This design was run with a modified .lib file in place of the original IHP SG13G2 PDK's. Gate delays, capacitances and power were changed (see the excerpt below), so these are not the results of the original IHP SG13G2. The PDK's .lef, .gds and wire RC files are unchanged.

==> src/rtl/trig_lut_sched.sv <==
// Scheduler for the shared cosine LUT: arbitrates two phase requesters onto
// the single read port, reads cos(theta) then cos(theta - quarter turn) = sin,
// and returns both words as one response.
//
// Handshakes: a transfer happens in a cycle where valid && ready are both
// high. Producers may raise valid at any time; ready never depends on the
// handshake it completes. rsp_* payload is held while rsp_valid is high.
module trig_lut_sched #(
   parameter int D_WIDTH = 16,
   parameter int LUT_LAT = 1
) (
   input  logic               clk,
   input  logic               rst_n,
   input  logic               req0_valid,
   output logic               req0_ready,
   input  logic [D_WIDTH-1:0] req0_theta,
   input  logic               req1_valid,
   output logic               req1_ready,
   input  logic [D_WIDTH-1:0] req1_theta,
   output logic               lut_en,
   output logic [D_WIDTH-1:0] lut_addr,
   input  logic [D_WIDTH-1:0] lut_data,
   output logic               rsp_valid,
   input  logic               rsp_ready,
   output logic               rsp_id,
   output logic [D_WIDTH-1:0] rsp_cos,
   output logic [D_WIDTH-1:0] rsp_sin,
   output logic [2:0]         dbg_state
);

   localparam logic [2:0] S_IDLE = 3'd0;
   localparam logic [2:0] S_COS  = 3'd1;
   localparam logic [2:0] S_SIN  = 3'd2;
   localparam logic [2:0] S_WAIT = 3'd3;
   localparam logic [2:0] S_RESP = 3'd4;

   // A quarter turn in theta codes; sin(theta) = cos(theta - quarter).
   localparam logic [D_WIDTH-1:0] QUARTER = {2'b01, {(D_WIDTH-2){1'b0}}};

   logic [2:0]         state_q, state_d;
   logic               last_grant_q;
   logic               id_q;
   logic [D_WIDTH-1:0] addr_q;
   logic [D_WIDTH-1:0] cos_q;
   logic [D_WIDTH-1:0] sin_q;
   // One-hot delay lines marking the cycle each read's data is on lut_data.
   logic [LUT_LAT-1:0] cos_pipe_q, cos_pipe_d;
   logic [LUT_LAT-1:0] sin_pipe_q, sin_pipe_d;

   logic               grant;
   logic               idle;
   logic               hs;
   logic               cap_cos;
   logic               cap_sin;
   logic [D_WIDTH-1:0] theta_in;

   // Round-robin grant: a lone requester wins, contention goes to the one not served last.
   always_comb begin
      grant    = (req0_valid && req1_valid) ? ~last_grant_q : req1_valid;
      idle     = rst_n && (state_q == S_IDLE);
      theta_in = grant ? req1_theta : req0_theta;
   end

   assign req0_ready = idle && req0_valid && !grant;
   assign req1_ready = idle && req1_valid && grant;
   assign hs         = req0_ready || req1_ready;
   assign cap_cos    = cos_pipe_q[LUT_LAT-1];
   assign cap_sin    = sin_pipe_q[LUT_LAT-1];

   // Advance the read-tracking delay lines by one cycle.
   always_comb begin
      cos_pipe_d = LUT_LAT'({cos_pipe_q, (state_q == S_COS)});
      sin_pipe_d = LUT_LAT'({sin_pipe_q, (state_q == S_SIN)});
   end

   // Request sequencing: accept, two reads, wait for sin data, then respond.
   always_comb begin
      state_d = state_q;
      case (state_q)
         S_IDLE:  if (hs) state_d = S_COS;
         S_COS:   state_d = S_SIN;
         S_SIN:   state_d = S_WAIT;
         S_WAIT:  if (cap_sin) state_d = S_RESP;
         S_RESP:  if (rsp_ready) state_d = S_IDLE;
         default: state_d = S_IDLE;
      endcase
   end

   // State, arbitration history and read tracking; reset drops any in-flight work.
   always_ff @(posedge clk or negedge rst_n) begin
      if (!rst_n) begin
         state_q      <= S_IDLE;
         last_grant_q <= 1'b1;
         id_q         <= 1'b0;
         cos_pipe_q   <= '0;
         sin_pipe_q   <= '0;
      end else begin
         state_q    <= state_d;
         cos_pipe_q <= cos_pipe_d;
         sin_pipe_q <= sin_pipe_d;
         if (hs) begin
            id_q         <= grant;
            last_grant_q <= grant;
         end
      end
   end

   // LUT address: theta on accept (shown during the cos read), then theta - quarter.
   always_ff @(posedge clk or negedge rst_n) begin
      if (!rst_n) begin
         addr_q <= '0;
      end else if (hs) begin
         addr_q <= theta_in;
      end else if (state_q == S_COS) begin
         addr_q <= addr_q - QUARTER;
      end
   end

   // Capture LUT returns in the cycle each read's data is valid.
   always_ff @(posedge clk or negedge rst_n) begin
      if (!rst_n) begin
         cos_q <= '0;
         sin_q <= '0;
      end else begin
         if (cap_cos) cos_q <= lut_data;
         if (cap_sin) sin_q <= lut_data;
      end
   end

   assign lut_en    = (state_q == S_COS) || (state_q == S_SIN);
   assign lut_addr  = addr_q;
   assign rsp_valid = (state_q == S_RESP);
   assign rsp_id    = id_q;
   assign rsp_cos   = cos_q;
   assign rsp_sin   = sin_q;
   assign dbg_state = state_q;

endmodule

==> config.mk <==
export PLATFORM = ihp-sg13g2
export DESIGN_NAME = trig_lut_sched
export DESIGN_NICKNAME = d
export VERILOG_FILES = /design/src/rtl/trig_lut_sched.sv
export SDC_FILE = /design/constraint.sdc
export NUM_CORES = 1
export LEC_CHECK = 0
export BUFFER_PORTS_ARGS = -buffer_cell sg13g2_buf_2
export CORE_AREA = 18 18 117 120
export DETAILED_ROUTE_END_ITERATION = 7
export DIE_AREA = 0 0 135 138
export GPL_ROUTABILITY_DRIVEN = 0
export LIB_FILES = /design/modified/sg13g2_stdcell_typ_1p20V_25C.lib
export PLACE_DENSITY = 0.87
export SLEW_MARGIN = 10
export SYNTH_ARGS = -nofsm -noshare
export SYNTH_HDL_FRONTEND = slang
export SYNTH_SLANG_ARGS = --single-unit
export TNS_END_PERCENT = 30
==> constraint.sdc <==
create_clock -name clk -period 1.2 [get_ports clk]
set_clock_uncertainty 0.1 [all_clocks]
set_input_delay 0 -clock clk [delete_from_list [all_inputs] [get_ports clk]]
set_output_delay 0 -clock clk [all_outputs]
set_load 0.02 [all_outputs]
==> ihp-sg13g2_excerpts/config.mk <==
# Some lines of ihp-sg13g2/config.mk
# A value set with ?= is a default, which the design's own settings replace.
export DONT_USE_CELLS += \
sg13g2_lgcp_1 \
sg13g2_sighold \
sg13g2_slgcp_1 \
sg13g2_dfrbp_2
export MIN_ROUTING_LAYER    ?= Metal2
export MAX_ROUTING_LAYER    ?= Metal5
==> ihp-sg13g2_excerpts/tech.lef <==
# Some lines of ihp-sg13g2/lef/sg13g2_tech.lef
LAYER Metal1
  TYPE ROUTING ;
  DIRECTION HORIZONTAL ;
  PITCH 0.42 ;
  WIDTH 0.16 ;
END Metal1
LAYER Metal2
  TYPE ROUTING ;
  DIRECTION VERTICAL ;
  PITCH 0.48 ;
  WIDTH 0.20 ;
END Metal2
LAYER Metal3
  TYPE ROUTING ;
  DIRECTION HORIZONTAL ;
  PITCH 0.42 ;
  WIDTH 0.20 ;
END Metal3
LAYER Metal4
  TYPE ROUTING ;
  DIRECTION VERTICAL ;
  PITCH 0.48 ;
  WIDTH 0.20 ;
END Metal4
LAYER Metal5
  TYPE ROUTING ;
  DIRECTION HORIZONTAL ;
  PITCH 0.42 ;
  WIDTH 0.20 ;
END Metal5
# Some lines of ihp-sg13g2/lef/sg13g2_stdcell.lef
SITE CoreSite
  CLASS CORE ;
  SIZE 0.48 BY 3.78 ;
END CoreSite
==> ihp-sg13g2_excerpts/setRC.tcl <==
# Some lines of ihp-sg13g2/setRC.tcl
# kohm/um and pF/um, for estimates until the routed wires are extracted.
set_layer_rc -layer Metal2 -resistance 2.53519E-03 -capacitance 1.69121E-04
set_layer_rc -layer Metal3 -resistance 1.54329E-03 -capacitance 1.82832E-04
set_layer_rc -layer Metal4 -resistance 6.31424E-04 -capacitance 1.66454E-04
set_layer_rc -layer Metal5 -resistance 6.84051E-04 -capacitance 8.57431E-05
set_wire_rc -signal -resistance 2.07259E-03 -capacitance 1.73072E-04
set_wire_rc -clock -resistance 2.48603E-03 -capacitance 1.44812E-04
==> ihp-sg13g2_excerpts/modified/cells.lib <==
/* modified .lib: these are not the original PDK's values */
/* An excerpt, not the whole library; the values are the modified ones that the flow read. It holds,
   for a selection of cell families, the type with the most instances after synthesis of the first
   run. Some cells of the worst setup path after synthesis of the first run are included. Some of
   that path's arcs have their delay table, with only the index points near the path's slews and
   loads. Where several tables fit an arc's edges, the slowest sets its delay; tables that set no
   delay on this path are left out. Further tables are examples, with their first few index points
   only. Everything else is left out. */
/* /design/modified/sg13g2_stdcell_typ_1p20V_25C.lib (modified) */
library (sg13g2_stdcell_typ_1p20V_25C) {
  delay_model : table_lookup;
  capacitive_load_unit (1,pf);
  leakage_power_unit : "1pW";
  time_unit : "1ns";
  voltage_unit : "1V";
  input_threshold_pct_fall : 50;
  input_threshold_pct_rise : 50;
  nom_voltage : 1.2;
  output_threshold_pct_fall : 50;
  output_threshold_pct_rise : 50;
  slew_lower_threshold_pct_fall : 20;
  slew_lower_threshold_pct_rise : 20;
  slew_upper_threshold_pct_fall : 80;
  slew_upper_threshold_pct_rise : 80;
  power_lut_template (POWER_7x7ds1) {
    variable_1 : input_transition_time;
    variable_2 : total_output_net_capacitance;
  }
  lu_table_template (TIMING_DELAY_7x7ds1) {
    variable_1 : input_net_transition;
    variable_2 : total_output_net_capacitance;
  }
  power_lut_template (passive_POWER_7x1ds1) {
    variable_1 : input_transition_time;
  }
  cell (sg13g2_a22oi_1) {
    area : 10.8486;
    cell_leakage_power : 81.9304;
    pin (Y) {
      direction : "output";
      function : "!((A1*A2)+(B1*B2))";
      timing () {
        related_pin : "A2";
        timing_sense : negative_unate;
        timing_type : combinational;
        when : "(A1 * B1)";
        cell_rise (TIMING_DELAY_7x7ds1) {
          index_1 ("0.0186, 0.0966");
          index_2 ("0.001, 0.0234");
          values ( \
            "0.0343792, 0.107615", \
            "0.0512048, 0.126533" \
          );
        }
      }
    }
    pin (A1) {
      direction : "input";
      capacitance : 0.00350708;
      rise_capacitance : 0.00348104;
      fall_capacitance : 0.00353311;
    }
    pin (A2) {
      direction : "input";
      capacitance : 0.00349813;
      rise_capacitance : 0.00355618;
      fall_capacitance : 0.00344009;
    }
    pin (B1) {
      direction : "input";
      capacitance : 0.00343279;
      rise_capacitance : 0.00358781;
      fall_capacitance : 0.00327779;
    }
    pin (B2) {
      direction : "input";
      capacitance : 0.00340739;
      rise_capacitance : 0.00347903;
      fall_capacitance : 0.00333576;
    }
  }
  cell (sg13g2_and3_1) {
    area : 12.7008;
    cell_leakage_power : 168.661;
    pin (X) {
      direction : "output";
      function : "(A*B*C)";
      timing () {
        related_pin : "A";
        timing_sense : positive_unate;
        timing_type : combinational;
        cell_rise (TIMING_DELAY_7x7ds1) {
          index_1 ("0.0186, 0.0966, 0.174");
          index_2 ("0.001, 0.0234, 0.039");
          values ( \
            "0.0692233, 0.127441, 0.161293", \
            "0.093709, 0.15232, 0.186393", \
            "0.111534, 0.171327, 0.205417" \
          );
        }
      }
    }
    pin (A) {
      direction : "input";
      capacitance : 0.00314429;
      rise_capacitance : 0.00313546;
      fall_capacitance : 0.00315311;
    }
    pin (B) {
      direction : "input";
      capacitance : 0.00311787;
      rise_capacitance : 0.0031701;
      fall_capacitance : 0.00306564;
    }
    pin (C) {
      direction : "input";
      capacitance : 0.00312788;
      rise_capacitance : 0.003195;
      fall_capacitance : 0.00306075;
    }
  }
  cell (sg13g2_buf_2) {
    area : 9.072;
    cell_leakage_power : 119.82;
    pin (X) {
      direction : "output";
      function : "A";
    }
    pin (A) {
      direction : "input";
      capacitance : 0.00335265;
      rise_capacitance : 0.00340864;
      fall_capacitance : 0.00329667;
    }
  }
  cell (sg13g2_buf_4) {
    area : 14.5152;
    pin (X) {
      direction : "output";
      function : "A";
      timing () {
        related_pin : "A";
        timing_sense : positive_unate;
        timing_type : combinational;
        cell_fall (TIMING_DELAY_7x7ds1) {
          index_1 ("0.0186, 0.0966");
          index_2 ("0.001, 0.0936");
          values ( \
            "0.0437112, 0.0886522", \
            "0.0698916, 0.115539" \
          );
        }
      }
    }
    pin (A) {
      direction : "input";
      capacitance : 0.00473875;
      rise_capacitance : 0.00493978;
      fall_capacitance : 0.00453774;
    }
  }
  cell (sg13g2_buf_8) {
    area : 23.5872;
    pin (X) {
      direction : "output";
      function : "A";
      timing () {
        related_pin : "A";
        timing_sense : positive_unate;
        timing_type : combinational;
        cell_fall (TIMING_DELAY_7x7ds1) {
          index_1 ("0.0186, 0.0966");
          index_2 ("0.001, 0.1872");
          values ( \
            "0.0441286, 0.0900088", \
            "0.0701386, 0.116866" \
          );
        }
      }
    }
    pin (A) {
      direction : "input";
      capacitance : 0.0109642;
      rise_capacitance : 0.0111473;
      fall_capacitance : 0.0107811;
    }
  }
  cell (sg13g2_dfrbpq_1) {
    area : 48.9888;
    cell_leakage_power : 515.621;
    pin (Q) {
      direction : "output";
      function : "IQ";
      timing () {
        related_pin : "CLK";
        timing_sense : non_unate;
        timing_type : rising_edge;
        cell_fall (TIMING_DELAY_7x7ds1) {
          index_1 ("0.0186, 0.0966, 0.174");
          index_2 ("0.039, 0.0648");
          values ( \
            "0.204734, 0.252722", \
            "0.236547, 0.284509", \
            "0.257728, 0.305675" \
          );
        }
      }
    }
    pin (CLK) {
      direction : "input";
      capacitance : 0.00310204;
      rise_capacitance : 0.00332567;
      fall_capacitance : 0.00284114;
      internal_power () {
        rise_power (passive_POWER_7x1ds1) {
          index_1 ("0.0186, 0.0966");
          values ( \
            "0.00806416, 0.00778216" \
          );
        }
      }
    }
    pin (D) {
      direction : "input";
      capacitance : 0.00158997;
      rise_capacitance : 0.00157867;
      fall_capacitance : 0.00160129;
    }
    pin (RESET_B) {
      direction : "input";
      capacitance : 0.00569706;
      rise_capacitance : 0.00570818;
      fall_capacitance : 0.00568779;
    }
    ff (IQ,IQN) {
      clear : "RESET_B'";
      clocked_on : "CLK";
      next_state : "D";
    }
  }
  cell (sg13g2_inv_1) {
    area : 5.4432;
    cell_leakage_power : 35.9118;
    pin (Y) {
      direction : "output";
      function : "!(A)";
      timing () {
        related_pin : "A";
        timing_sense : negative_unate;
        timing_type : combinational;
        cell_rise (TIMING_DELAY_7x7ds1) {
          index_1 ("0.0186, 0.0966, 0.174");
          index_2 ("0.001, 0.0234, 0.039");
          values ( \
            "0.0152179, 0.0628237, 0.0948214", \
            "0.0294767, 0.0942605, 0.127533", \
            "0.0365999, 0.119162, 0.156315" \
          );
        }
      }
    }
    pin (A) {
      direction : "input";
      capacitance : 0.00243733;
      rise_capacitance : 0.00248132;
      fall_capacitance : 0.00239335;
    }
  }
  cell (sg13g2_mux2_1) {
    area : 18.144;
    cell_leakage_power : 142.877;
    pin (X) {
      direction : "output";
      function : "(!S*A0)+(S*A1)";
      timing () {
        related_pin : "A0";
        timing_sense : positive_unate;
        timing_type : combinational;
        cell_rise (TIMING_DELAY_7x7ds1) {
          index_1 ("0.0186, 0.0966");
          index_2 ("0.001, 0.0234, 0.039");
          values ( \
            "0.0754296, 0.142855, 0.185236", \
            "0.109336, 0.177079, 0.219553" \
          );
        }
      }
      internal_power () {
        related_pin : "S";
        rise_power (POWER_7x7ds1) {
          index_1 ("0.0186, 0.0966, 0.174");
          index_2 ("0.001, 0.0234");
          values ( \
            "0.00835063, 0.00870078", \
            "0.0082666, 0.00859899", \
            "0.00823789, 0.00850515" \
          );
        }
      }
    }
    pin (A0) {
      direction : "input";
      capacitance : 0.00308641;
      rise_capacitance : 0.00313354;
      fall_capacitance : 0.00303927;
    }
    pin (A1) {
      direction : "input";
      capacitance : 0.00320192;
      rise_capacitance : 0.00324886;
      fall_capacitance : 0.00315498;
    }
    pin (S) {
      direction : "input";
      capacitance : 0.00560584;
      rise_capacitance : 0.00565721;
      fall_capacitance : 0.00555447;
    }
  }
  cell (sg13g2_nand3b_1) {
    area : 12.7008;
    cell_leakage_power : 152.012;
    pin (Y) {
      direction : "output";
      function : "!(!A_N*B*C)";
      timing () {
        related_pin : "A_N";
        timing_sense : positive_unate;
        timing_type : combinational;
        cell_rise (TIMING_DELAY_7x7ds1) {
          index_1 ("0.0186, 0.0966, 0.174");
          index_2 ("0.001, 0.0234, 0.039");
          values ( \
            "0.0334938, 0.072895, 0.0993275", \
            "0.0538917, 0.0936789, 0.120201", \
            "0.0668456, 0.106902, 0.133459" \
          );
        }
      }
      internal_power () {
        related_pin : "C";
        rise_power (POWER_7x7ds1) {
          index_1 ("0.0186, 0.0966");
          index_2 ("0.001, 0.0234");
          values ( \
            "0.00177833, 0.0017907", \
            "0.00162967, 0.00171519" \
          );
        }
      }
    }
    pin (A_N) {
      direction : "input";
      capacitance : 0.00204476;
      rise_capacitance : 0.00207232;
      fall_capacitance : 0.00201718;
    }
    pin (B) {
      direction : "input";
      capacitance : 0.00273524;
      rise_capacitance : 0.00283249;
      fall_capacitance : 0.00263799;
    }
    pin (C) {
      direction : "input";
      capacitance : 0.00275065;
      rise_capacitance : 0.00286226;
      fall_capacitance : 0.00263905;
    }
  }
  cell (sg13g2_nor2_1) {
    area : 7.2576;
    cell_leakage_power : 50.5833;
    pin (Y) {
      direction : "output";
      function : "!(A+B)";
    }
    pin (A) {
      direction : "input";
      capacitance : 0.00374004;
      rise_capacitance : 0.00370498;
      fall_capacitance : 0.00377509;
    }
    pin (B) {
      direction : "input";
      capacitance : 0.00359044;
      rise_capacitance : 0.00368111;
      fall_capacitance : 0.00349977;
    }
  }
  cell (sg13g2_nor4_2) {
    area : 21.7728;
    pin (Y) {
      direction : "output";
      function : "!(A+B+C+D)";
      timing () {
        related_pin : "A";
        timing_sense : negative_unate;
        timing_type : combinational;
        cell_rise (TIMING_DELAY_7x7ds1) {
          index_1 ("0.0186, 0.0966, 0.174, 0.3294");
          index_2 ("0.001, 0.0468, 0.078");
          values ( \
            "0.0756187, 0.262558, 0.387936", \
            "0.0929288, 0.280242, 0.40607", \
            "0.104254, 0.293525, 0.419496", \
            "0.119637, 0.316862, 0.443246" \
          );
        }
      }
    }
    pin (A) {
      direction : "input";
      capacitance : 0.00708342;
      rise_capacitance : 0.00700159;
      fall_capacitance : 0.00716524;
    }
    pin (B) {
      direction : "input";
      capacitance : 0.00703211;
      rise_capacitance : 0.00701077;
      fall_capacitance : 0.00705344;
    }
    pin (C) {
      direction : "input";
      capacitance : 0.00697663;
      rise_capacitance : 0.00701118;
      fall_capacitance : 0.00694208;
    }
    pin (D) {
      direction : "input";
      capacitance : 0.00680678;
      rise_capacitance : 0.00703398;
      fall_capacitance : 0.00657959;
    }
  }
  cell (sg13g2_o21ai_1) {
    area : 9.072;
    cell_leakage_power : 125.374;
    pin (Y) {
      direction : "output";
      function : "!((A1+A2)*B1)";
      timing () {
        related_pin : "B1";
        timing_sense : negative_unate;
        timing_type : combinational;
        when : "(!A1 * A2)";
        cell_fall (TIMING_DELAY_7x7ds1) {
          index_1 ("0.0966, 0.174");
          index_2 ("0.001, 0.0234");
          values ( \
            "0.0508055, 0.163256", \
            "0.0617329, 0.196671" \
          );
        }
      }
    }
    pin (A1) {
      direction : "input";
      capacitance : 0.00411329;
      rise_capacitance : 0.0042263;
      fall_capacitance : 0.00400028;
    }
    pin (A2) {
      direction : "input";
      capacitance : 0.00407553;
      rise_capacitance : 0.0043036;
      fall_capacitance : 0.00384747;
    }
    pin (B1) {
      direction : "input";
      capacitance : 0.00391575;
      rise_capacitance : 0.00402554;
      fall_capacitance : 0.00380596;
    }
  }
  cell (sg13g2_xor2_1) {
    area : 14.5152;
    cell_leakage_power : 118.283;
    pin (X) {
      direction : "output";
      function : "(A^B)";
      timing () {
        related_pin : "A";
        timing_sense : non_unate;
        timing_type : combinational;
        cell_rise (TIMING_DELAY_7x7ds1) {
          index_1 ("0.0186, 0.0966");
          index_2 ("0.001, 0.0234");
          values ( \
            "0.0405211, 0.13156", \
            "0.0602643, 0.154399" \
          );
        }
      }
    }
    pin (A) {
      direction : "input";
      capacitance : 0.00735395;
      rise_capacitance : 0.00744147;
      fall_capacitance : 0.00726641;
    }
    pin (B) {
      direction : "input";
      capacitance : 0.00657358;
      rise_capacitance : 0.00667747;
      fall_capacitance : 0.0064697;
    }
  }
}
Results with the modified .lib:
After elaboration in Yosys (flattened, before gate mapping)
Cells that the tools add are included.
{"block": "classes", "add_sub_neg": 1, "shifts": 0, "n_eq_ne": 7, "n_bitwise": 1, "mux": 8, "multipliers": 0, "n_lt_le_gt_ge": 0, "div_mod_pow": 0, "n_reduce_logical": 12}
{"op": "2-to-1 mux 16 bit", "count": 3}
{"op": "subtractor 16 x 15 -> 16 bit, second input constant", "count": 1}
{"op": "one-hot mux 3 bit (5 select lines)", "count": 1}
{"op": "2-to-1 mux 3 bit", "count": 3}
{"op": "equality test 3 x 2 -> 1 bit, second input constant", "count": 2}
{"op": "logical AND 1 bit", "count": 6}
{"op": "!= test 2 bit, second input constant", "count": 2}
{"op": "equality test 3 x 1 -> 1 bit, second input constant", "count": 1}
{"op": "equality test 3 bit, second input constant", "count": 1}
{"op": "logical NOT 3 bit", "count": 1}
{"op": "AND reduction 3 bit", "count": 1}
{"op": "logical OR 1 bit", "count": 2}
{"op": "!= test 2 x 1 -> 1 bit, second input constant", "count": 1}
{"op": "nonzero test 2 bit", "count": 1}
{"op": "logical NOT 1 bit", "count": 1}
{"op": "2-to-1 mux 1 bit", "count": 1}
{"op": "inverter 1 bit", "count": 1}
{"block": "totals", "input_bits": 53, "ram_bits": 0, "mem_bits_ro": 0, "reg_bits": 55, "memories": 0, "out_inout_bits": 56, "latch_bits": 0, "word_cells": 37}

Longest topological paths before layout
Gate-level depths: netlist of the first run.
{"block": "logic_depth", "word_depth": 7, "ltp_mapped": 6}

Least setup slack after synthesis of the first run
OpenSTA, ideal clock, no wires.
{"block": "synth_timing", "path_type": "reg2reg", "startpoint": "register state_q[1] (netlist: dbg_state[1])", "endpoint": "register addr_q[10] (netlist: lut_addr[10])", "n_path_buf": 2, "stages_incl_launch_ff": 6, "path_slack_ns": 0.409, "arrival_ns": 0.591, "cell_sequence": "dfrbpq_1 nor4_2 o21ai_1 buf_4 buf_8 a22oi_1"}
{"block": "synth_between", "elab_chain_cells": 6, "elab_cells_between_ends": 10, "cone_classes": "eq/ne: 1; mux: 1; reduce/logical: 8"}
{"item": "from (decl)", "line": "40", "rtl": "logic [2:0] state_q, state_d;"}
{"item": "from (signal assigned)", "line": "98", "rtl": "state_q <= state_d;"}
{"item": "logical NOT 3 bit", "line": "60", "rtl": "idle = rst_n && (state_q == S_IDLE);"}
{"item": "logical AND 1 bit", "line": "60"}
{"item": "logical AND 1 bit, on equally long branches (2 in series)", "line": "64, 65"}
{"item": "logical OR 1 bit", "line": "66", "rtl": "assign hs = req0_ready || req1_ready;"}
{"item": "2-to-1 mux 16 bit / nonzero test 2 bit (equally long branches)"}
{"item": "to (signal assigned)", "line": "113", "rtl": "addr_q <= theta_in;"}
{"item": "to (signal assigned)", "line": "115", "rtl": "addr_q <= addr_q - QUARTER;"}
{"item": "to (decl)", "line": "43", "rtl": "logic [D_WIDTH-1:0] addr_q;"}
Several ways; a longest one is shown, not always the timed one.
A chain may end at the register's enable or synchronous reset.

Final worst setup path of the first run
{"block": "layout_timing", "startpoint": "register state_q[1] (netlist: dbg_state[1])", "endpoint": "register last_grant_q"}
{"block": "layout_between", "elab_chain_cells": 5, "elab_cells_between_ends": 7, "cone_classes": "reduce/logical: 7"}
{"item": "logical NOT 3 bit *", "line": "60"}
{"item": "logical AND 1 bit *", "line": "60"}
{"item": "logical AND 1 bit, on equally long branches (2 in series)", "line": "64, 65"}
{"item": "logical OR 1 bit *", "line": "66"}
{"item": "to (signal assigned)", "line": "103", "rtl": "last_grant_q <= grant;"}
{"item": "to (decl)", "line": "41", "rtl": "logic last_grant_q;"}
Mark *: on every way between the ends. The rest lies on a longest branch, timed or not.

Cells and area after synthesis of the first run, for the excerpt's cell types
{"cell": "dfrbpq_1", "count": 55, "area_um2": 2694.4}
{"cell": "mux2_1", "count": 32, "area_um2": 580.6}
{"cell": "o21ai_1", "count": 18, "area_um2": 163.3}
{"cell": "nand3b_1", "count": 17, "area_um2": 215.9}
{"cell": "a22oi_1", "count": 16, "area_um2": 173.6}
{"cell": "inv_1", "count": 16, "area_um2": 87.1}
{"cell": "buf_2", "count": 7, "area_um2": 63.5}
{"cell": "nor2_1", "count": 4, "area_um2": 29.0}
{"cell": "and3_1", "count": 3, "area_um2": 38.1}
{"cell": "xor2_1", "count": 2, "area_um2": 29.0}
{"cell": "buf_8", "count": 1, "area_um2": 23.6}
{"cell": "nor4_2", "count": 1, "area_um2": 21.8}
{"cell": "buf_4", "count": 1, "area_um2": 14.5}
{"cell": "other types (9)", "count": 19, "area_um2": 161.5}
{"cell": "total", "count": 192, "area_um2": 4295.9}

Worst setup path after synthesis of the first run, arc by arc
OpenSTA, ideal clock, no wires.
{"block": "synth_path_start", "path_type": "reg2reg", "launch_clock_arrival_ns": 0.0000}
{"cell": "dfrbpq_1", "pins": "CLK to Q", "edges": "rise to fall", "input_transition_ns": 0.0000, "load_cap_pF": 0.0432, "arc_delay_ns": 0.2049}
{"cell": "nor4_2", "pins": "A to Y", "edges": "fall to rise", "input_transition_ns": 0.1155, "load_cap_pF": 0.0135, "arc_delay_ns": 0.1471}
{"cell": "o21ai_1", "pins": "B1 to Y", "edges": "rise to fall", "input_transition_ns": 0.1229, "load_cap_pF": 0.0045, "arc_delay_ns": 0.0735}
{"cell": "buf_4", "pins": "A to X", "edges": "fall to fall", "input_transition_ns": 0.0561, "load_cap_pF": 0.0349, "arc_delay_ns": 0.0729}
{"cell": "buf_8", "pins": "A to X", "edges": "fall to fall", "input_transition_ns": 0.0294, "load_cap_pF": 0.0340, "arc_delay_ns": 0.0559}
{"cell": "a22oi_1", "pins": "A2 to Y", "edges": "fall to rise", "input_transition_ns": 0.0200, "load_cap_pF": 0.0016, "arc_delay_ns": 0.0366}
{"block": "synth_capture", "arrival_ns": 0.5908, "t_required_ns": 0.9996, "path_slack_ns": 0.4088}

Results with the modified .lib:
==> reports/metrics.cfg, run 1 <==
[cells_and_area]
antenna_cells=0
layout_common_cells=111 x sg13g2_buf_2, 55 x sg13g2_dfrbpq_1, 53 x sg13g2_dlygate4sd3_1, 32 x sg13g2_mux2_1, 21 x sg13g2_buf_1
area_growth_pct=47.3
layout.filler_cells=436
final_common_cell=sg13g2_buf_2
finish.net_count=428
final_area_um2=6330
drive_gt1_share_pct=32.6

[setup_path]
worst_setup_path_end_kind=flip-flop
worst-endpoint-arrival_ns=1.09
timing.setup.critical_path_class=flip-flop to flip-flop
crit_chain=nor4_2 > buf_2 > buf_1 > nand3_1 > nor2b_1 > dlygate4sd3_1
worstPathMaxFanout=8
r2r_setup_slack_ns=0.07
worstSetupEndpoint=last_grant_q$_DFFE_PN1P_
worstReg2RegEnd=last_grant_q$_DFFE_PN1P_
slowest_delay_ns=0.26
critical-path-slowest-cell=sg13g2_dlygate4sd3_1
worst-endpoint-required_ns=1.16
setup.worst_path.start_class=flip-flop
worstRegToRegCells=6
timing.rr.start=dbg_state[1]$_DFFE_PN0P_
crit_path_start=dbg_state[1]$_DFFE_PN0P_

[placed_design]
port_buffers=108
placed_cell_area_um2=5320
place_hpwl_um=7510
place_ws_ns=0.246

[sta]
slew_headroom_pct=92.4
rsz0062_at_grt=false
tns_ns=0
final.period_utilization_pct=94.1
timing_worst_slew_pin_value_ns=0.191
number_of_max_fanout_violations_in_the_final_report=0
layout_setup_ws_ns=0.0711
max_clock_freq_mhz=886
report.final.setup_viol=0
hold_viol_final=0
finalMaxSlewViolations=0
post-route-min-period_ns=1.13

[clock_network]
tritoncts_clock_tree=done
post-cts-setup-buffer-count=0
worstSkewPairLatency_ns=0.16
htree_levels=3
cts.reportedPaths.clkPinSlew_ns=0.04
ctsRootBufferMaster=sg13g2_buf_4
cts_buffers=9
clock_tree.buffer_depth=2
numClockSinks=55

[yosys]
yosys_warnings=1
netlist_instances=192
syn_area_per_cell_um2=22.4
synth.yosys.seq_area_share_pct=62.7
synth_ff_type=sg13g2_dfrbpq_1
yosysUniqueCellTypes=22
mappedNetlistArea_um2=4300
ys_seq_elements=55
syn_nets=245

[drt]
post_dr_vias_cell=5.55
via_count=2075
drt-wirelength-per-cell_um=28.3
post_route_drc=0
postRouteAntennaNets=0
drt-total-wl_um=10600
first_pass_iters=4
initialDrtViolationCount=154

[global_routing]
vias_in_the_first_global_route=2183
grt_remaining_overflow=0
groute.usage.overall_pct=7.81
use_metal3_pct=11.3
number_of_antenna_violations_at_the_first_check_in_global_routing=0
first_pass_grt_wire_length_um=15700
grt_use_metal4_pct=0.220
globalRoutemetal2Util_pct=20.7
grt-busiest-layer=Metal2
grt_start_max_net_pins=9

[floorplan]
placementRows=26
die_w_um=135
well_tap_count=0
initial_standard_cell_utilization_of_the_core_pct=44.4
die_h_um=138
design.die.area_um2=18600
io_pins=109
floorplan.core_area_um2=9670

[power_and_ir_drop]
cellLeakagePower_nw=176
pwr_density_cell_nw_per_um2=1050
vdd_ir_drop_max_uv=9200

[worst_hold_path]
min_path_type=flip-flop to flip-flop
hold_path_startpoint=rsp_id$_DFFE_PN0P_

[status]
result_of_the_run=completed

[flow_run]
cap_viol_max_count=0

-- per-layer routing --
metal,wire [µm],vias up,share of wire [%]
Metal2,5870,951,55
Metal3,4430,41,42
Metal1,-,1083,-
Metal5,0,-,0
Metal4,278,0,2.6
-- where the power goes --
part           switching, mW  total (mW)  internal (mW)
Clock                  0.404       0.787          0.383
Combinational           1.30        2.77           1.46
Sequential             0.397        3.09           2.69
-- per-stage QoR --
stage,std cells,hold WS [ns],util [%],total power [mW]
final,374,0.123,65.4,6.64
after global routing,374,0.134,65.4,7.02
after CTS,374,0.122,65.4,6.64
after detailed placement,311,0.0474,55.0,5.60
after global placement,311,0.0466,55.0,5.53
after floorplan,192,-0.0229,-,4.42
-- layout make-up --
cell class | instances | area [µm²] | share of cell area, %
Sequential cell | 55 | 2690 | 42.6
Clock buffer | 10 | 140 | 2.21
Timing Repair Buffer | 184 | 2020 | 31.9
Inverter | 16 | 87.1 | 1.38
Multi-Input combinational cell | 109 | 1390 | 22.0
-- worst max-delay path: cells and delay by family (launching register included) --
| family | cells | cell delay, ns |
|---|---|---|
| buf+inv | 3 | 0.47 |
| flops | 1 | 0.21 |
| simple gates | 3 | 0.24 |
-- synth_stat cells, drive strengths merged, types with 2 or more instances --
| master | n | area share (%) |
|---|---|---|
| buf | 12 | 2.9 |
| xor2 | 2 | 0.68 |
| nand3b | 17 | 5.0 |
| mux2 | 32 | 14 |
| dfrbpq | 55 | 63 |
| nand2b | 4 | 0.84 |
| a21oi | 3 | 0.63 |
| and3 | 3 | 0.89 |
| nand2 | 5 | 0.93 |
| nor2 | 4 | 0.68 |
| inv | 16 | 2.0 |
| a22oi | 16 | 4.0 |
| o21ai | 18 | 3.8 |
-- what timing repair did --
item                                    CTS  global route
endpoints found under the hold margin    55             0
endpoints found under the setup margin    0             1
gates resized for setup                   0             1
hold buffers                             53             0
-- how the worst min path moves through the flow --
| stage | cells after the start | to | slack (ns) |
|---|---|---|---|
| final | 2 | rsp_id$_DFFE_PN0P_ | 0.12 |
| after global routing | 3 | rsp_sin[6]$_DFFE_PN0P_ | 0.13 |
| after CTS | 2 | rsp_id$_DFFE_PN0P_ | 0.12 |
| after detailed placement | 3 | last_grant_q$_DFFE_PN1P_ | 0.05 |
| after global placement | 3 | last_grant_q$_DFFE_PN1P_ | 0.05 |
| after floorplan | 0 | cap_cos$_DFF_PN0_ | -0.02 |
-- registers in the layout (all words and copies together) (netlist names) --
signal and cells:
lut_addr 16, rsp_cos 16, rsp_sin 16, dbg_state 3, cap_cos 1, cap_sin 1
last_grant_q 1, rsp_id 1
-- cell families (layout without fill, tap and decap cells) --
logic type | Yosys count | after routing | synth area share (%)
xor gates and xnor gates | 2 | 2 | 0.676
buffers and inverters | 28 | 210 | 4.90
muxes | 32 | 32 | 13.5
AOI/OAI and AO/OA | 37 | 37 | 8.48
DFF | 55 | 55 | 62.7
and+or+nand+nor | 38 | 38 | 9.71
Note: power is estimated with default switching activity, not from simulation.
==> inputs of run 2 (changes only) <==
Settings changed: GPL_ROUTABILITY_DRIVEN 0 to not set, PLACE_DENSITY 0.87 to 0.8.
Results with the modified .lib:
==> reports/metrics.cfg, run 2 (synthesized netlist as in run 1, its figures left out) <==
[global_routing]
grt_start_max_net_pins=9
first_pass_grt_wire_length_um=15900
grt_remaining_overflow=0
number_of_antenna_violations_at_the_first_check_in_global_routing=0
vias_in_the_first_global_route=2206
groute.usage.overall_pct=7.72

[clock_network]
htree_levels=3
worstSkewPairLatency_ns=0.16
tritoncts_clock_tree=done
numClockSinks=55
cts.reportedPaths.clkPinSlew_ns=0.03
clock_tree.buffer_depth=2
post-cts-setup-buffer-count=0
ctsRootBufferMaster=sg13g2_buf_4
cts_buffers=9

[drt]
post_route_drc=0
via_count=2054
metal3_length_um=4560
first_pass_iters=4
initialDrtViolationCount=127
drt-wirelength-per-cell_um=28.0
drt-total-wl_um=10500
routed-wl-metal4_um=140
postRouteAntennaNets=0
post_dr_vias_cell=5.48
metal2_length_um=5810

[placed_design]
port_buffers=108
place_hpwl_um=7760
place_congestion=0.530
place_ws_ns=0.188

[worst_hold_path]
min_path_type=flip-flop to flip-flop

[sta]
tns_ns=0
number_of_max_fanout_violations_in_the_final_report=0
hold_viol_final=0
rsz0062_at_grt=false
layout_setup_ws_ns=0.149
post-route-min-period_ns=1.05
max_clock_freq_mhz=951
timing_worst_slew_pin_value_ns=0.315
whs_ns=0.127
finalMaxSlewViolations=0
final.period_utilization_pct=87.6
slew_headroom_pct=87.4
report.final.setup_viol=0

[cells_and_area]
layout_common_cells=109 x sg13g2_buf_2, 55 x sg13g2_dfrbpq_1, 54 x sg13g2_dlygate4sd3_1, 32 x sg13g2_mux2_1, 22 x sg13g2_buf_1
antenna_cells=0
layout.filler_cells=447
finish.net_count=429
area_growth_pct=48.0
drive_gt1_share_pct=32.3
final_common_cell=sg13g2_buf_2

[floorplan]
well_tap_count=0
die_h_um=138
io_pins=109
placementRows=26
die_w_um=135
design.die.area_um2=18600
initial_standard_cell_utilization_of_the_core_pct=44.4
floorplan.core_area_um2=9670

[setup_path]
timing.setup.critical_path_class=flip-flop to flip-flop
worst-endpoint-required_ns=1.16
buf_inv_stages_crit_path=1
slowest_delay_ns=0.23
crit_chain=nor4_2 > o21ai_1 > buf_1 > a22oi_1
worstPathMaxFanout=8
worst_setup_path_end_kind=flip-flop
setup.worst_path.start_class=flip-flop
timing.critical_path.max_delay_family=compound AO/OA/AOI/OAI gates
critical-path-slowest-cell=sg13g2_o21ai_1
worst-endpoint-arrival_ns=1.01

[status]
result_of_the_run=completed

[flow_run]
cap_viol_max_count=0

[power_and_ir_drop]
vdd_ir_drop_max_uv=8550
cellLeakagePower_nw=174
pwr_density_cell_nw_per_um2=1050

[run 2: worst paths after layout]
| kind | from | end | slack [ns] | depth (start not counted) |
|---|---|---|---|---|
| setup reg to reg | dbg_state[1]$_DFFE_PN0P_ | lut_addr[1]$_DFFE_PN0P_ | 0.15 | 4 |
| min in group asynchronous | rst_n | rsp_cos[15]$_DFFE_PN0P_ | 0.17 | 2 |
| max in group asynchronous | rst_n | rsp_sin[8]$_DFFE_PN0P_ | 0.33 | 5 |
| hold / removal | lut_addr[13]$_DFFE_PN0P_ | lut_addr[13]$_DFFE_PN0P_ | 0.13 | 2 |
| setup / recovery | dbg_state[1]$_DFFE_PN0P_ | lut_addr[1]$_DFFE_PN0P_ | 0.15 | 4 |
| hold reg to reg | lut_addr[13]$_DFFE_PN0P_ | lut_addr[13]$_DFFE_PN0P_ | 0.13 | 2 |
[run 2: cell type report]
cell class | count | area (µm²) | share of cell area (%)
timing repair buffer | 185 | 2040 | 32.2
clock buffer | 10 | 140 | 2.20
multi-input combinational | 109 | 1390 | 21.9
sequential | 55 | 2690 | 42.4
inverter | 16 | 87.1 | 1.37
[run 2: tightest hold or removal path, stage by stage (launching register included)]
cell and delay (ns):
sg13g2_dfrbpq_1 0.15, sg13g2_inv_1 0.02, sg13g2_a22oi_1 0.03
[run 2: through the flow]
stage / total power [mW] / util, % / cell area, µm² / cells
5_1_grt: 7.05 / 65.7 / 6360 / 375
6_report: 6.69 / 65.7 / 6360 / 375
3_5_place_dp: 5.64 / 55.2 / 5340 / 311
3_3_place_gp: 5.57 / 55.2 / 5340 / 311
4_1_cts: 6.71 / 65.7 / 6360 / 375
2_1_floorplan: 4.42 / - / 4300 / 192
[run 2: repair_timing]
action,in CTS,in global routing
hold buffers,54,0
endpoints found under the hold margin,55,0
gates resized for setup,0,0
[run 2: routing by layer]
layer / up-vias / track usage [%] / part of all wire (%)
Metal1: 1081 / - / -
Metal2: 933 / 20.2 / 55
Metal3: 38 / 11.6 / 43
Metal4: 2 / 0 / 1.3
Metal5: - / 0 / 0.029
[run 2: power breakdown]
group          total, mW  internal, mW  switching [mW]
Combinational       2.83          1.51            1.32
Clock              0.774         0.382           0.391
Sequential          3.09          2.69           0.398
==> inputs of run 3 (changes only) <==
Settings changed: PLACE_DENSITY 0.8 to not set, PLACE_DENSITY_LB_ADDON set to 0.08, RECOVER_POWER set to 100.
Results with the modified .lib:
==> reports/metrics.cfg, run 3 (synthesized netlist as in run 1, its figures left out) <==
[setup_path]
critical-path-top-cell-by-count=sg13g2_buf_1
buf_inv_stages_crit_path=3
worstRegToRegCells=6
crit_chain=nor4_2 > buf_1 > buf_1 > and3_1 > nor2_1 > dlygate4sd3_1
timing.critical_path.max_delay_family=buffers and inverters
worst-endpoint-arrival_ns=1.09
timing.setup.critical_path_class=flip-flop to flip-flop
critical-path-slowest-cell=sg13g2_dlygate4sd3_1
worst_setup_path_end_kind=flip-flop
r2r_setup_slack_ns=0.08
setup.worst_path.start_class=flip-flop
timing.critical_path.depth=6
slowest_delay_ns=0.26
worst-endpoint-required_ns=1.17
worstPathMaxFanout=7

[clock_network]
numClockSinks=55
clock_tree.buffer_depth=2
htree_levels=3
cts.reportedPaths.clkPinSlew_ns=0.04
ctsRootBufferMaster=sg13g2_buf_4
tritoncts_clock_tree=done
cts_buffers=9
worstSkewPairLatency_ns=0.16

[sta]
report.final.setup_viol=0
post-route-min-period_ns=1.12
tns_ns=0
rsz0062_at_grt=false
hold_viol_final=0
slew_headroom_pct=90.7
number_of_max_fanout_violations_in_the_final_report=0
finalMaxSlewViolations=0
max_clock_freq_mhz=894
timing_worst_slew_pin_value_ns=0.234
final.period_utilization_pct=93.3

[power_and_ir_drop]
pwr_density_cell_nw_per_um2=1020
total_power_mw=6.35
cellLeakagePower_nw=172
vdd_ir_drop_max_uv=8760

[cells_and_area]
drive_gt1_share_pct=18.2
antenna_cells=0
final_cells=374
final_area_um2=6230
area_growth_pct=45.0
finish.net_count=428
layout_common_cells=77 x sg13g2_buf_1, 55 x sg13g2_buf_2, 53 x sg13g2_dlygate4sd3_1, 52 x sg13g2_dfrbpq_1, 32 x sg13g2_mux2_1
final_common_cell=sg13g2_buf_1

[flow_run]
cap_viol_max_count=0

[floorplan]
floorplan.core_area_um2=9670
io_pins=109
placementRows=26
die_w_um=135
design.die.area_um2=18600
die_h_um=138
well_tap_count=0
initial_standard_cell_utilization_of_the_core_pct=44.4

[drt]
post_dr_vias_cell=5.33
drt-total-wl_um=9700
first_pass_iters=4
initialDrtViolationCount=132
postRouteAntennaNets=0
post_route_drc=0
via_count=1994
drt-wirelength-per-cell_um=25.9

[placed_design]
placed_cells_incl_taps=311
port_buffers=108
place_hpwl_um=7460
place_congestion=0.574
placed_cell_area_um2=5320

[global_routing]
groute.usage.overall_pct=7.27
number_of_antenna_violations_at_the_first_check_in_global_routing=0
grt_remaining_overflow=0
grt_start_max_net_pins=9
first_pass_grt_wire_length_um=15100
vias_in_the_first_global_route=2199

[status]
result_of_the_run=completed

[worst_hold_path]
min_path_cells=2
min_path_type=flip-flop to flip-flop

## run 3: worst paths after layout
path                                       endpoint                     start
setup / recovery                 rsp_id$_DFFE_PN0P_  dbg_state[1]$_DFFE_PN0P_
hold / removal              lut_addr[8]$_DFFE_PN0P_   lut_addr[8]$_DFFE_PN0P_
setup reg to reg                 rsp_id$_DFFE_PN0P_  dbg_state[1]$_DFFE_PN0P_
hold reg to reg             lut_addr[8]$_DFFE_PN0P_   lut_addr[8]$_DFFE_PN0P_
max in group asynchronous    rsp_sin[3]$_DFFE_PN0P_                     rst_n
min in group asynchronous  lut_addr[14]$_DFFE_PN0P_                     rst_n
## run 3: power by group
group	internal, mW	switching [mW]	total (mW)
registers	2.70	0.357	3.05
logic	1.24	1.28	2.52
clock network	0.383	0.396	0.778
total	4.32	2.03	6.35
## run 3: worst register-to-register path, stage by stage, from the launching register on
cell and delay [ns]:
sg13g2_dfrbpq_2 0.19, sg13g2_nor4_2 0.13, sg13g2_buf_1 0.11, sg13g2_buf_1 0.10, sg13g2_and3_1 0.12, sg13g2_nor2_1 0.03, sg13g2_dlygate4sd3_1 0.26
## run 3: final cells by class
type	count	area [µm²]
fillers	493	3440
flip-flops and latches	55	2700
repair buffers	184	1910
multi-input cells	109	1390
clock buffers	10	140
inverters	16	87.1
## run 3: stage by stage
stage | hold WS, ns | utilization, % | worst slack [ns]
6_report | 0.125 | 64.4 | 0.0808
5_1_grt | 0.143 | 64.4 | 0.0197
4_1_cts | 0.129 | 65.4 | 0.0583
3_5_place_dp | 0.0461 | 55.0 | 0.294
3_3_place_gp | 0.0482 | 55.0 | 0.330
2_1_floorplan | -0.0229 | - | 0.409
## run 3: routing by layer
| metal | share of wire (%) | wire, µm | vias to the layer above | global-route usage, % |
|---|---|---|---|---|
| Metal1 | - | - | 1084 | - |
| Metal2 | 53 | 5140 | 900 | 18.0 |
| Metal3 | 47 | 4510 | 10 | 11.7 |
| Metal4 | 0.51 | 49 | 0 | 0 |
| Metal5 | 0 | 0 | - | 0 |
## run 3: what timing repair did
item                                    CTS  global route
setup buffers                             0             0
gates resized for setup                   0             3
endpoints found under the setup margin    0             1
hold endpoints to repair                 55             0
hold buffers                             53             0
